File: src/rtl/sfp_mult_rr_sched.sv
// rtl/sfp_mult_rr_sched.sv - round-robin sharing of one pipelined sfp multiplier among N_REQ requesters
// Results carry the requester index; clip_sticky records per-requester saturation since last clear.
module sfp_mult_rr_sched #(
   parameter int N_REQ  = 4,
   parameter int IW_IN  = 2,
   parameter int QW_IN  = 14,
   parameter int IW_OUT = 2,
   parameter int QW_OUT = 14,
   parameter int CLIP   = 1,
   parameter int LAT    = 2,
   localparam int W_IN  = IW_IN + QW_IN,
   localparam int W_OUT = IW_OUT + QW_OUT,
   localparam int IDW   = $clog2(N_REQ)
) (
   input  logic                    clk_i,
   input  logic                    rst_i,
   input  logic [N_REQ-1:0]        req_valid_i,
   output logic [N_REQ-1:0]        req_ready_o,
   input  logic [N_REQ*W_IN-1:0]   req_a_i,
   input  logic [N_REQ*W_IN-1:0]   req_b_i,
   output logic                    rsp_valid_o,
   input  logic                    rsp_ready_i,
   output logic [IDW-1:0]          rsp_id_o,
   output logic [W_OUT-1:0]        rsp_data_o,
   output logic                    rsp_clip_o,
   output logic [N_REQ-1:0]        clip_sticky_o,
   input  logic [N_REQ-1:0]        clip_clr_i
);

   localparam int PW = 2 * W_IN;
   localparam int PQ = 2 * QW_IN;
   localparam int EW = PW + QW_OUT + W_OUT;
   localparam int SW = IDW + 1;

   logic [IDW-1:0]          ptr_q, ptr_d;
   logic [N_REQ-1:0]        grant;
   logic [IDW-1:0]          grant_id;
   logic                    grant_any;
   logic [SW-1:0]           scan_sum;
   logic [IDW-1:0]          scan_id;
   logic                    adv, accept;
   int                      sel_base;
   logic signed [PW-1:0]    op_a, op_b, prod;
   logic signed [EW-1:0]    prod_ext, scaled;
   logic                    ovf;
   logic [W_OUT-1:0]        res_data;
   logic                    res_clip;
   logic [LAT-1:0]          stg_v_q, stg_clip_q;
   logic [IDW-1:0]          stg_id_q   [LAT];
   logic [W_OUT-1:0]        stg_data_q [LAT];
   logic [N_REQ-1:0]        sticky_q, sticky_d, clip_set;

   assign rsp_valid_o   = stg_v_q[LAT-1];
   assign rsp_id_o      = stg_id_q[LAT-1];
   assign rsp_data_o    = stg_data_q[LAT-1];
   assign rsp_clip_o    = stg_clip_q[LAT-1];
   assign clip_sticky_o = sticky_q;

   // Reset also blocks grants so no requester sees a handshake that is then discarded.
   assign adv         = (!rsp_valid_o || rsp_ready_i) && !rst_i;
   assign accept      = adv && grant_any;
   assign req_ready_o = adv ? grant : '0;

   always_comb begin
      grant     = '0;
      grant_id  = '0;
      grant_any = 1'b0;
      scan_sum  = '0;
      scan_id   = '0;
      for (int k = 0; k < N_REQ; k++) begin
         scan_sum = {1'b0, ptr_q} + SW'(k);
         if (scan_sum >= SW'(N_REQ)) begin
            scan_sum = scan_sum - SW'(N_REQ);
         end
         scan_id = scan_sum[IDW-1:0];
         if (!grant_any && req_valid_i[scan_id]) begin
            grant_any      = 1'b1;
            grant_id       = scan_id;
            grant[scan_id] = 1'b1;
         end
      end
   end

   always_comb begin
      ptr_d = ptr_q;
      if (accept) begin
         ptr_d = (grant_id == IDW'(N_REQ - 1)) ? '0 : grant_id + IDW'(1);
      end
   end

   // Scale by 2^QW_OUT before dropping PQ bits so both truncation and zero-fill fall out of one path.
   always_comb begin
      sel_base = int'(grant_id) * W_IN;
      op_a     = {{W_IN{req_a_i[sel_base + W_IN - 1]}}, req_a_i[sel_base +: W_IN]};
      op_b     = {{W_IN{req_b_i[sel_base + W_IN - 1]}}, req_b_i[sel_base +: W_IN]};
      prod     = op_a * op_b;
      prod_ext = {{(EW - PW){prod[PW-1]}}, prod};
      scaled   = (prod_ext <<< QW_OUT) >>> PQ;
      ovf      = !((&scaled[EW-1:W_OUT-1]) || !(|scaled[EW-1:W_OUT-1]));
      res_data = scaled[W_OUT-1:0];
      res_clip = 1'b0;
      if (CLIP != 0 && ovf) begin
         res_clip = 1'b1;
         res_data = scaled[EW-1] ? {1'b1, {(W_OUT-1){1'b0}}} : {1'b0, {(W_OUT-1){1'b1}}};
      end
   end

   always_comb begin
      clip_set = '0;
      if (rsp_valid_o && rsp_ready_i && rsp_clip_o) begin
         clip_set[rsp_id_o] = 1'b1;
      end
      sticky_d = (sticky_q & ~clip_clr_i) | clip_set;
   end

   always_ff @(posedge clk_i) begin
      if (rst_i) begin
         ptr_q      <= '0;
         sticky_q   <= '0;
         stg_v_q    <= '0;
         stg_clip_q <= '0;
         for (int k = 0; k < LAT; k++) begin
            stg_id_q[k]   <= '0;
            stg_data_q[k] <= '0;
         end
      end else begin
         ptr_q    <= ptr_d;
         sticky_q <= sticky_d;
         if (adv) begin
            stg_v_q[0]    <= accept;
            stg_id_q[0]   <= grant_id;
            stg_data_q[0] <= res_data;
            stg_clip_q[0] <= res_clip;
            for (int k = 1; k < LAT; k++) begin
               stg_v_q[k]    <= stg_v_q[k-1];
               stg_id_q[k]   <= stg_id_q[k-1];
               stg_data_q[k] <= stg_data_q[k-1];
               stg_clip_q[k] <= stg_clip_q[k-1];
            end
         end
      end
   end

endmodule
File: config.mk
export PLATFORM = ihp-sg13g2
export DESIGN_NAME = sfp_mult_rr_sched
export DESIGN_NICKNAME = d
export VERILOG_FILES = /design/src/rtl/sfp_mult_rr_sched.sv
export SDC_FILE = /design/constraint.sdc
export NUM_CORES = 1
export LEC_CHECK = 0
export BUFFER_PORTS_ARGS = -buffer_cell sg13g2_buf_4
export CAP_MARGIN = 20
export CORE_MARGIN = 25
export CORE_UTILIZATION = 30
export CTS_BUF_LIST = sg13g2_buf_8
export CTS_CLUSTER_DIAMETER = 50
export DETAILED_ROUTE_END_ITERATION = 10
export HOLD_SLACK_MARGIN = 0.08
export PLACE_DENSITY = 0.53
export SYNTH_ARGS = -nofsm -noshare
export SYNTH_HDL_FRONTEND = slang
export SYNTH_SLANG_ARGS = --single-unit
File: constraint.sdc
create_clock -name clk_i -period 7.9 [get_ports clk_i]
set_input_delay 1.58 -clock clk_i [delete_from_list [all_inputs] [get_ports clk_i]]
set_output_delay 1.58 -clock clk_i [all_outputs]
set_load 0.03 [all_outputs]
==> run_results.csv, run 1 <==
group,metric,value,unit
cells_and_area,final_common_cell,"nand2_1",
timing,period_share,91.8,%
detailed_routing,dr.pass1.iters,4,
place,dp_hpwl,82.3,mm
run_status,status,"complete, no violations",
synth,ys_seq_area_share,6.31,%
floorplanning,num_rows,90,
clocking,cts_num_sinks,46,
clocking,clk_pin_slew,0.03,ns
cells_and_area,layout.nets,3402,
flow_run,cap_violations,0,
cells_and_area,drive_above_1_share,7.08,%
timing,slew_headroom,80.9,%
floorplanning,boundaryPins,167,
cells_and_area,area_growth_syn_to_layout,0.833,%
synth,synth_area_per_cell,11.4,um2
floorplanning,die-area,0.156,mm2
grt,antenna_found_initial,0,
synth,synthFlopType,"dfrbpq_1",
detailed_routing,drcViolationCount,0,
detailed_routing,wirelength,95.3,mm
floorplanning,die_w,395,um
critical_path,required,7.96,ns
synth,synth_top_cell_area_share,11.8,%
grt,grt_pass1_vias,21100,
synth,synth_area_leader_cell,"xnor2_1",
detailed_routing,routedWlPerCell,29.2,um
synth,synth_area,0.0357,mm2
critical_path,worstSetupPathType,"in -> reg",
critical_path,slowest_stage,"mux4_1",
timing,worst_slew_pin_slew,0.480,ns
synth,synth_cells,3140,
floorplanning,coreArea,0.117,mm2
clocking,cts_hold_buf,0,
grt,use_metal3,13.9,%
synth,yosys.area_share.xor_xnor,16.3,%
detailed_routing,drt_iter0_drc,1243,
place,dp_cells,3252,
grt,top_usage_layer,"Metal2",
critical_path,cp.arrival,7.31,ns
critical_path,worstPathMaxFanout,8,
timing,final_max_slew_viol_count,0,
grt,grt_use_metal2,17.1,%
critical_path,cp_slowest_stage_delay,0.37,ns
timing,finClkSkew,0.00386,ns
timing,max_freq,138,MHz
clocking,insertion_delay,0.17,ns
cells_and_area,num_antenna_cells,0,
timing,fin_crit,7.25,ns
grt,track_usage,7.73,%
clocking,cts_tree,"built",
worst_hold_path,hold_class,"reg -> reg",
place,io_buffers,166,
timing,rsz0062_at_grt,"no",
clocking,clockRootBuffer,"buf_8",
synth,ys_seq_elements,46,
critical_path,cp_common_cell,"buf_1",
critical_path,r2r-start,"ptr_q[1]",
critical_path,cp-endpoint,"stg_data_q[0][7]",
synth,synth-simple-area-share,27.7,%
floorplanning,die_h,395,um
synth,synth_area_leaders,"xnor2_1 (12%), o21ai_1 (8.2%), nand2_1 (6.7%)",
synth,yosysUniqueCellTypes,40,
timing,setup_violations,0,
cells_and_area,layout_common_cells,"nand2_1 (328), o21ai_1 (323), xnor2_1 (291)",
synth,synth_comb_area_leader,"simple AND/OR/NAND/NOR gates",
critical_path,critical_path.endpoint_type,"flop",
cells_and_area,layout.cells.non_filler,3263,
timing,report.final.hold_viol_count,0,
critical_path,reg2reg_depth,35,
grt,grt_max_degree,9,
floorplanning,tapcell.inserted,0,
clocking,cts_made_buffers,9,
floorplanning,start_util,30.5,%
synth,ys.warnings.count,1,
synth,synth_compound_area_share,26.4,%
place,globalplace.congestion,0.525,
grt,grtUsagemetal4,0.148,%
critical_path,startpoint,"req_valid_i[2]",
critical_path,worst_setup_path_start_kind,"primary input",
synth,synth_mux_area_share,6.52,%
critical_path,worst-r2r-setup-slack,1.74,ns
clocking,max-clock-path-buffers,2,
detailed_routing,antenna_left,0,
clocking,post-cts-setup-buffers,0,
timing,tns,0,ns
clocking,htreeDepth,3,
critical_path,r2r-end,"stg_data_q[0][7]",
cells_and_area,n_fill_cell,8245,
detailed_routing,via_per_inst,6.57,
grt,grt_pass1_wl,144,mm
timing,drv_fanout,0,
grt,gr-total-overflow,0,
detailed_routing,vias,21400,
clocking,cts_resized,0,
cell usage after synthesis, types with 81 or more instances:
library cell,count
a21o_1,101
a21oi_1,220
a221oi_1,99
a22oi_1,151
buf_1,177
buf_2,100
inv_1,168
nand2_1,328
nand3_1,102
nand4_1,81
nor2_1,256
o21ai_1,323
xnor2_1,291
xor2_1,111
logic make-up (layout without fill, tap and decap cells):
logic type,count (synthesis),in the layout
compound gates,905,905
xor+xnor,402,402
buf+inv,583,661
flops,46,46
mux,68,68
other cells,1,46
simple gates,1135,1135
critical path: cells and delay by family:
kind / cells / cell delay [ns]
AO/OA/AOI/OAI: 7 / 0.94
buffers and inverters: 9 / 1.64
XOR/XNOR: 9 / 1.44
AND/OR/NAND/NOR: 9 / 1.32
multiplexers: 1 / 0.37
state kept, by name (all words and copies together), names as in the netlist:
name           cells
stg_data_q        32
clip_sticky_o      4
stg_id_q           4
ptr_q              2
stg_clip_q         2
stg_v_q            2
stage by stage:
step	instance area [um2]	setup WS, ns	utilization, %	hold WS [ns]
3_5_place_dp	35800	0.480	30.5	0.284
2_1_floorplan	36100	1.85	-	0.264
5_1_grt	36000	0.0955	30.7	0.308
4_1_cts	36000	0.673	30.7	0.292
3_3_place_gp	35800	0.554	30.5	0.283
6_report	36000	0.645	30.7	0.287
worst min-delay path by stage:
stage | from | to | slack (ns) | cells past startpoint
5_1_grt | stg_v_q[0] | stg_v_q[1] | 0.31 | 2
3_5_place_dp | stg_v_q[0] | stg_v_q[1] | 0.28 | 2
2_1_floorplan | stg_clip_q[0] | stg_clip_q[0] | 0.26 | 2
6_report | stg_clip_q[0] | stg_clip_q[0] | 0.29 | 2
4_1_cts | stg_clip_q[0] | stg_clip_q[0] | 0.29 | 2
3_3_place_gp | stg_v_q[0] | stg_v_q[1] | 0.28 | 2
routing by layer:
layer | wire length (um) | part of all wire (%) | vias to the layer above
Metal1 | - | - | 11100
Metal2 | 44800 | 47 | 9793
Metal3 | 46600 | 49 | 521
Metal4 | 3500 | 3.7 | 28
Metal5 | 405 | 0.43 | -
final cells by class:
class	count	area (um2)	share of cell area, %
clock buffers	9	212	0.589
clock inverters	2	10.9	0.0302
repair buffers	480	4800	13.3
flip-flops and latches	46	2250	6.25
tie cells	46	334	0.926
multi-input cells	2510	27500	76.3
inverters	170	929	2.58
Power of run 1 is left out: the tool's default activity adds up to more than one toggle a clock period on the data nets, which glitch-free logic cannot reach.
==> run 2, diff against run 1 <==
--- a/config.mk
+++ b/config.mk
@@ -6,14 +6,14 @@
 export NUM_CORES = 1
 export LEC_CHECK = 0
 export BUFFER_PORTS_ARGS = -buffer_cell sg13g2_buf_4
-export CAP_MARGIN = 20
+export CAP_MARGIN = 5
 export CORE_MARGIN = 25
-export CORE_UTILIZATION = 30
+export CORE_UTILIZATION = 50
 export CTS_BUF_LIST = sg13g2_buf_8
 export CTS_CLUSTER_DIAMETER = 50
 export DETAILED_ROUTE_END_ITERATION = 10
 export HOLD_SLACK_MARGIN = 0.08
-export PLACE_DENSITY = 0.53
+export PLACE_DENSITY = 0.76
 export SYNTH_ARGS = -nofsm -noshare
 export SYNTH_HDL_FRONTEND = slang
 export SYNTH_SLANG_ARGS = --single-unit
==> run_results.csv, run 2 (synthesis gave the netlist of run 1 again) <==
group,metric,value,unit
detailed_routing,drt_iter0_drc,1622,
cells_and_area,regArea,0.00225,mm2
timing,tns,0,ns
floorplanning,boundaryPins,167,
critical_path,cp.arrival,7.36,ns
clocking,cts_made_buffers,9,
detailed_routing,routedWlPerCell,26.2,um
detailed_routing,vias,22000,
detailed_routing,wirelength,85.2,mm
grt,antenna_found_initial,0,
clocking,post-cts-setup-buffers,0,
critical_path,worst-r2r-setup-slack,1.68,ns
grt,track_usage,10.6,%
floorplanning,die_h,317,um
cells_and_area,area_growth_syn_to_layout,0.716,%
run_status,status,"complete, no violations",
place,dp_hpwl,73.1,mm
grt,grt_max_degree,9,
cells_and_area,largest_reg_flops,32,
clocking,clockRootBuffer,"buf_8",
critical_path,critical-path-top-delay-family,"compound AO/OA/AOI/OAI gates",
detailed_routing,drcViolationCount,0,
clocking,htreeDepth,3,
detailed_routing,antenna_left,0,
clocking,cts_tree,"built",
critical_path,worst_setup_path_start_kind,"primary input",
cells_and_area,layout_common_cells,"nand2_1 (328), o21ai_1 (323), xnor2_1 (291)",
critical_path,worstSetupPathType,"in -> reg",
timing,fin_crit,7.32,ns
detailed_routing,via_per_inst,6.76,
critical_path,slowest_stage,"a21oi_1",
floorplanning,tapcell.inserted,0,
place,io_buffers,166,
floorplanning,coreArea,0.0706,mm2
place,dp_cells,3245,
timing,period_share,92.7,%
timing,final_max_slew_viol_count,0,
cells_and_area,n_fill_cell,4410,
cells_and_area,layout.nets,3395,
worst_hold_path,hold_class,"reg -> reg",
cells_and_area,final_common_cell,"nand2_1",
floorplanning,die-area,0.101,mm2
critical_path,cp_slowest_stage_delay,0.37,ns
floorplanning,die_w,317,um
timing,drv_fanout,0,
timing,max_freq,137,MHz
cells_and_area,num_antenna_cells,0,
cells_and_area,regMostFlops,"stg_data_q",
clocking,insertion_delay,0.17,ns
critical_path,critical_path.endpoint_type,"flop",
clocking,max-clock-path-buffers,2,
timing,finClkSkew,0.00284,ns
clocking,cts_num_sinks,46,
floorplanning,num_rows,70,
critical_path,worstPathMaxFanout,8,
critical_path,required,7.94,ns
cells_and_area,layout.cells.non_filler,3256,
clocking,clk_pin_slew,0.03,ns
cells_and_area,multiInputGateArea,0.0275,mm2
timing,slew_headroom,76.6,%
detailed_routing,dr.pass1.iters,5,
timing,report.final.hold_viol_count,0,
grt,gr-total-overflow,0,
grt,grt_pass1_vias,21000,
place,globalplace.congestion,0.556,
floorplanning,start_util,50.6,%
timing,worst_slew_pin_slew,0.586,ns
flow_run,cap_violations,0,
timing,rsz0062_at_grt,"no",
grt,grt_pass1_wl,133,mm
critical_path,cp_common_cell,"o21ai_1",
critical_path,cp.buffers_inverters,8,
cells_and_area,drive_above_1_share,6.91,%
timing,setup_violations,0,
[run 2: cell count changes in the layout (fill, tap and decap cells not counted)]
| cell | before | now |
|---|---|---|
| buf_2 | 23 | 16 |
| buf_4 | 171 | 169 |
| buf_8 | 11 | 13 |
| nor2_1 | 256 | 255 |
| nor2_2 | 3 | 4 |
[run 2: cell type report]
| type | count | share of cell area, % |
|---|---|---|
| inverters | 170 | 2.58 |
| multi-input cells | 2510 | 76.4 |
| repair buffers | 473 | 13.2 |
| tie cells | 46 | 0.927 |
| flip-flops and latches | 46 | 6.26 |
| clock buffers | 9 | 0.590 |
| clock inverters | 2 | 0.0302 |
[run 2: what timing repair did]
item,CTS,global route
hold buffers,0,0
setup endpoints to repair,0,2
resized for setup,0,1
[run 2: worst paths after layout]
| kind | depth (start not counted) | startpoint | end |
|---|---|---|---|
| hold / removal | 2 | stg_clip_q[0] | stg_clip_q[0] |
| hold reg to reg | 2 | stg_clip_q[0] | stg_clip_q[0] |
| setup reg to reg | 31 | ptr_q[1] | stg_data_q[0][0] |
| setup / recovery | 34 | req_valid_i[0] | stg_data_q[0][0] |
[run 2: metrics by stage]
stage          area [um2]  setup WS, ns  util (%)  hold WS (ns)
6_report            36000         0.576      51.0         0.298
5_1_grt             36000        0.0108      51.0         0.315
4_1_cts             36000         0.648      51.0         0.301
3_5_place_dp        35800         0.497      50.7         0.293
3_3_place_gp        35800         0.617      50.7         0.285
2_1_floorplan       36100          1.85         -         0.264
[run 2: worst register-to-register path: cells and delay by family, from the launching register on]
family                    cells  stage delay, ns
AOI/OAI and AO/OA            11            1.69
xor gates and xnor gates      7            1.36
buffers and inverters         4            0.78
DFF                           1            0.20
muxes                         1            0.33
and+or+nand+nor               8            1.74
[run 2: metal layers]
metal	up-vias	GRT usage (%)	wire length, um
Metal1	11100	-	-
Metal2	9879	24.1	38700
Metal3	975	18.1	39900
Metal4	32	0.725	6350
Metal5	-	0.0705	272
Power of run 2 is left out for the same reason.
==> run 3, diff against run 2 <==
--- a/config.mk
+++ b/config.mk
@@ -5,9 +5,9 @@
 export SDC_FILE = /design/constraint.sdc
 export NUM_CORES = 1
 export LEC_CHECK = 0
+export ABC_AREA = 1
 export BUFFER_PORTS_ARGS = -buffer_cell sg13g2_buf_4
 export CAP_MARGIN = 5
-export CORE_MARGIN = 25
 export CORE_UTILIZATION = 50
 export CTS_BUF_LIST = sg13g2_buf_8
 export CTS_CLUSTER_DIAMETER = 50
==> run_results.csv, run 3 <==
group,metric,value,unit
floorplanning,start_util,50.5,%
critical_path,worstPathMaxFanout,8,
floorplanning,boundaryPins,167,
floorplanning,num_rows,64,
floorplanning,die_w,279,um
synth,synth_top_cell_area_share,16.8,%
timing,fin_crit,7.18,ns
clocking,cts_tree,"built",
synth,synth_most_common_cell,"nand2_1",
floorplanning,die_h,279,um
critical_path,cp_common_cell,"nand2_2",
synth,ys.warnings.count,1,
cells_and_area,largest_reg_flops,32,
synth,synth_area_per_cell,10.2,um2
cells_and_area,regMostFlops,"stg_data_q",
cells_and_area,layout_common_cells,"nand2_1 (688), nand3_1 (289), nor2_1 (288)",
grt,grt_pass1_wl,103,mm
place,dp_hpwl,56.4,mm
clocking,clk_pin_slew,0.03,ns
critical_path,worstSetupPathType,"in -> reg",
timing,max_freq,139,MHz
clocking,cts_made_buffers,9,
timing,period_share,90.9,%
cells_and_area,drive_above_1_share,11.5,%
grt,grt_pass1_vias,16900,
floorplanning,tapcell.inserted,0,
synth,ys_seq_elements,46,
clocking,clockRootBuffer,"buf_8",
floorplanning,die-area,0.0776,mm2
synth,synth_cells,2913,
place,globalplace.congestion,0.546,
grt,gr-total-overflow,0,
synth,synth_area_leaders,"nand2_1 (17%), xnor2_1 (13%), xor2_1 (9.0%)",
cells_and_area,multiInputGateArea,0.0233,mm2
critical_path,slowest_stage,"nand3_1",
detailed_routing,dr.pass1.iters,5,
synth,synth_area,0.0297,mm2
synth,synth_area_leader_cell,"nand2_1",
timing,final_max_slew_viol_count,0,
place,io_buffers,166,
critical_path,critical_path.endpoint_type,"flop",
timing,layout_setup_ws,0.723,ns
timing,rsz0062_at_grt,"no",
run_status,status,"complete, no violations",
cells_and_area,num_antenna_cells,0,
synth,yosysUniqueCellTypes,35,
grt,antenna_found_initial,0,
place,dp_slack,0.535,ns
clocking,insertion_delay,0.17,ns
place,dp_cells,3092,
synth,synthTopCellsByCount,"nand2_1 (688), nand3_1 (289), nor2_1 (288), inv_1 (273), xnor2_1 (267)",
detailed_routing,drcViolationCount,0,
timing,worst_slew_pin_slew,0.429,ns
detailed_routing,antenna_left,0,
grt,track_usage,10.7,%
synth,ys_seq_area_share,7.59,%
timing,finClkSkew,0.00265,ns
clocking,htreeDepth,3,
detailed_routing,wirelength,64.3,mm
cells_and_area,layout.nets,3245,
flow_run,cap_violations,0,
timing,drv_fanout,0,
critical_path,cp_slowest_stage_delay,0.25,ns
cells_and_area,area_growth_syn_to_layout,4.87,%
cells_and_area,layout.cells.non_filler,3106,
floorplanning,coreArea,0.0588,mm2
timing,tns,0,ns
timing,setup_violations,0,
critical_path,cp.arrival,7.23,ns
detailed_routing,routedWlPerCell,20.7,um
timing,slew_headroom,82.9,%
clocking,cts_hold_buf,0,
critical_path,required,7.95,ns
cells_and_area,n_fill_cell,3624,
timing,report.final.hold_viol_count,0,
worst_hold_path,hold_class,"reg -> reg",
critical_path,worst_setup_path_start_kind,"primary input",
detailed_routing,vias,17800,
detailed_routing,drt_iter0_drc,1166,
grt,grt_max_degree,9,
clocking,cts_num_sinks,46,
cells_and_area,regArea,0.00225,mm2
cells_and_area,final_common_cell,"nand2_1",
synth,synthFlopType,"dfrbpq_1",
clocking,max-clock-path-buffers,2,
detailed_routing,via_per_inst,5.74,
-- run 3: cell types whose count changed after synthesis, moves of 81 or more --
cell and delta:
nand2_1 +360, o21ai_1 -240, nand3_1 +187, buf_1 -142
a22oi_1 -124, inv_1 +105, nand2_2 +100, a221oi_1 -95
nand4_1 -81
-- run 3: timing repair --
action	4_1_cts	5_1_grt
resized for setup	0	0
setup buffers	0	3
endpoints found under the setup margin	0	5
-- run 3: worst max-delay path, delay by kind of cell --
family	cells	cell delay, ns
XOR/XNOR	5	0.71
AND/OR/NAND/NOR	43	3.64
buffers and inverters	8	1.31
-- run 3: final cells by class --
class	instances	share of cell area [%]
Clock inverter	2	0.0350
Timing Repair Buffer	285	10.5
Inverter	295	5.57
Sequential cell	46	7.24
Multi-Input combinational cell	2423	74.9
Clock buffer	9	0.682
Tie cell	46	1.07
-- run 3: worst paths after layout --
path                                   startpoint  depth (start not counted)  slack [ns]           endpoint
worst max-delay path               req_valid_i[2]                         56        0.72   stg_data_q[0][7]
worst min register to register  stg_data_q[0][12]                          2        0.29  stg_data_q[0][28]
worst max register to register           ptr_q[0]                         58        1.52   stg_data_q[0][7]
worst min-delay path            stg_data_q[0][12]                          2        0.29  stg_data_q[0][28]
-- run 3: metal layers --
metal   vias to the layer above  wire (um)  track usage, %
Metal3                      655      26200            15.8
Metal5                        -         45               0
Metal2                     7771      33600            27.5
Metal4                        6       4430           0.700
Metal1                     9402          -               -
-- run 3: per-stage QoR --
step / cell area [um2] / hold WS (ns) / util (%)
floorplan: 30000 / 0.266 / -
global placement: 30900 / 0.274 / 52.5
detailed placement: 30900 / 0.280 / 52.5
CTS: 31100 / 0.288 / 52.9
global route: 31100 / 0.299 / 53.0
finish: 31100 / 0.287 / 53.0
-- run 3: cell families (layout without fill, tap and decap cells) --
| kind of cell | Yosys count | in the layout | share of synthesized area, % |
|---|---|---|---|
| compound gates | 321 | 321 | 10.8 |
| simple gates | 1651 | 1651 | 45.6 |
| buf+inv | 443 | 591 | 13.9 |
| xor+xnor | 451 | 451 | 22.1 |
| other cells | 1 | 46 | 0.0245 |
| flops | 46 | 46 | 7.59 |
Power of run 3 is left out for the same reason.
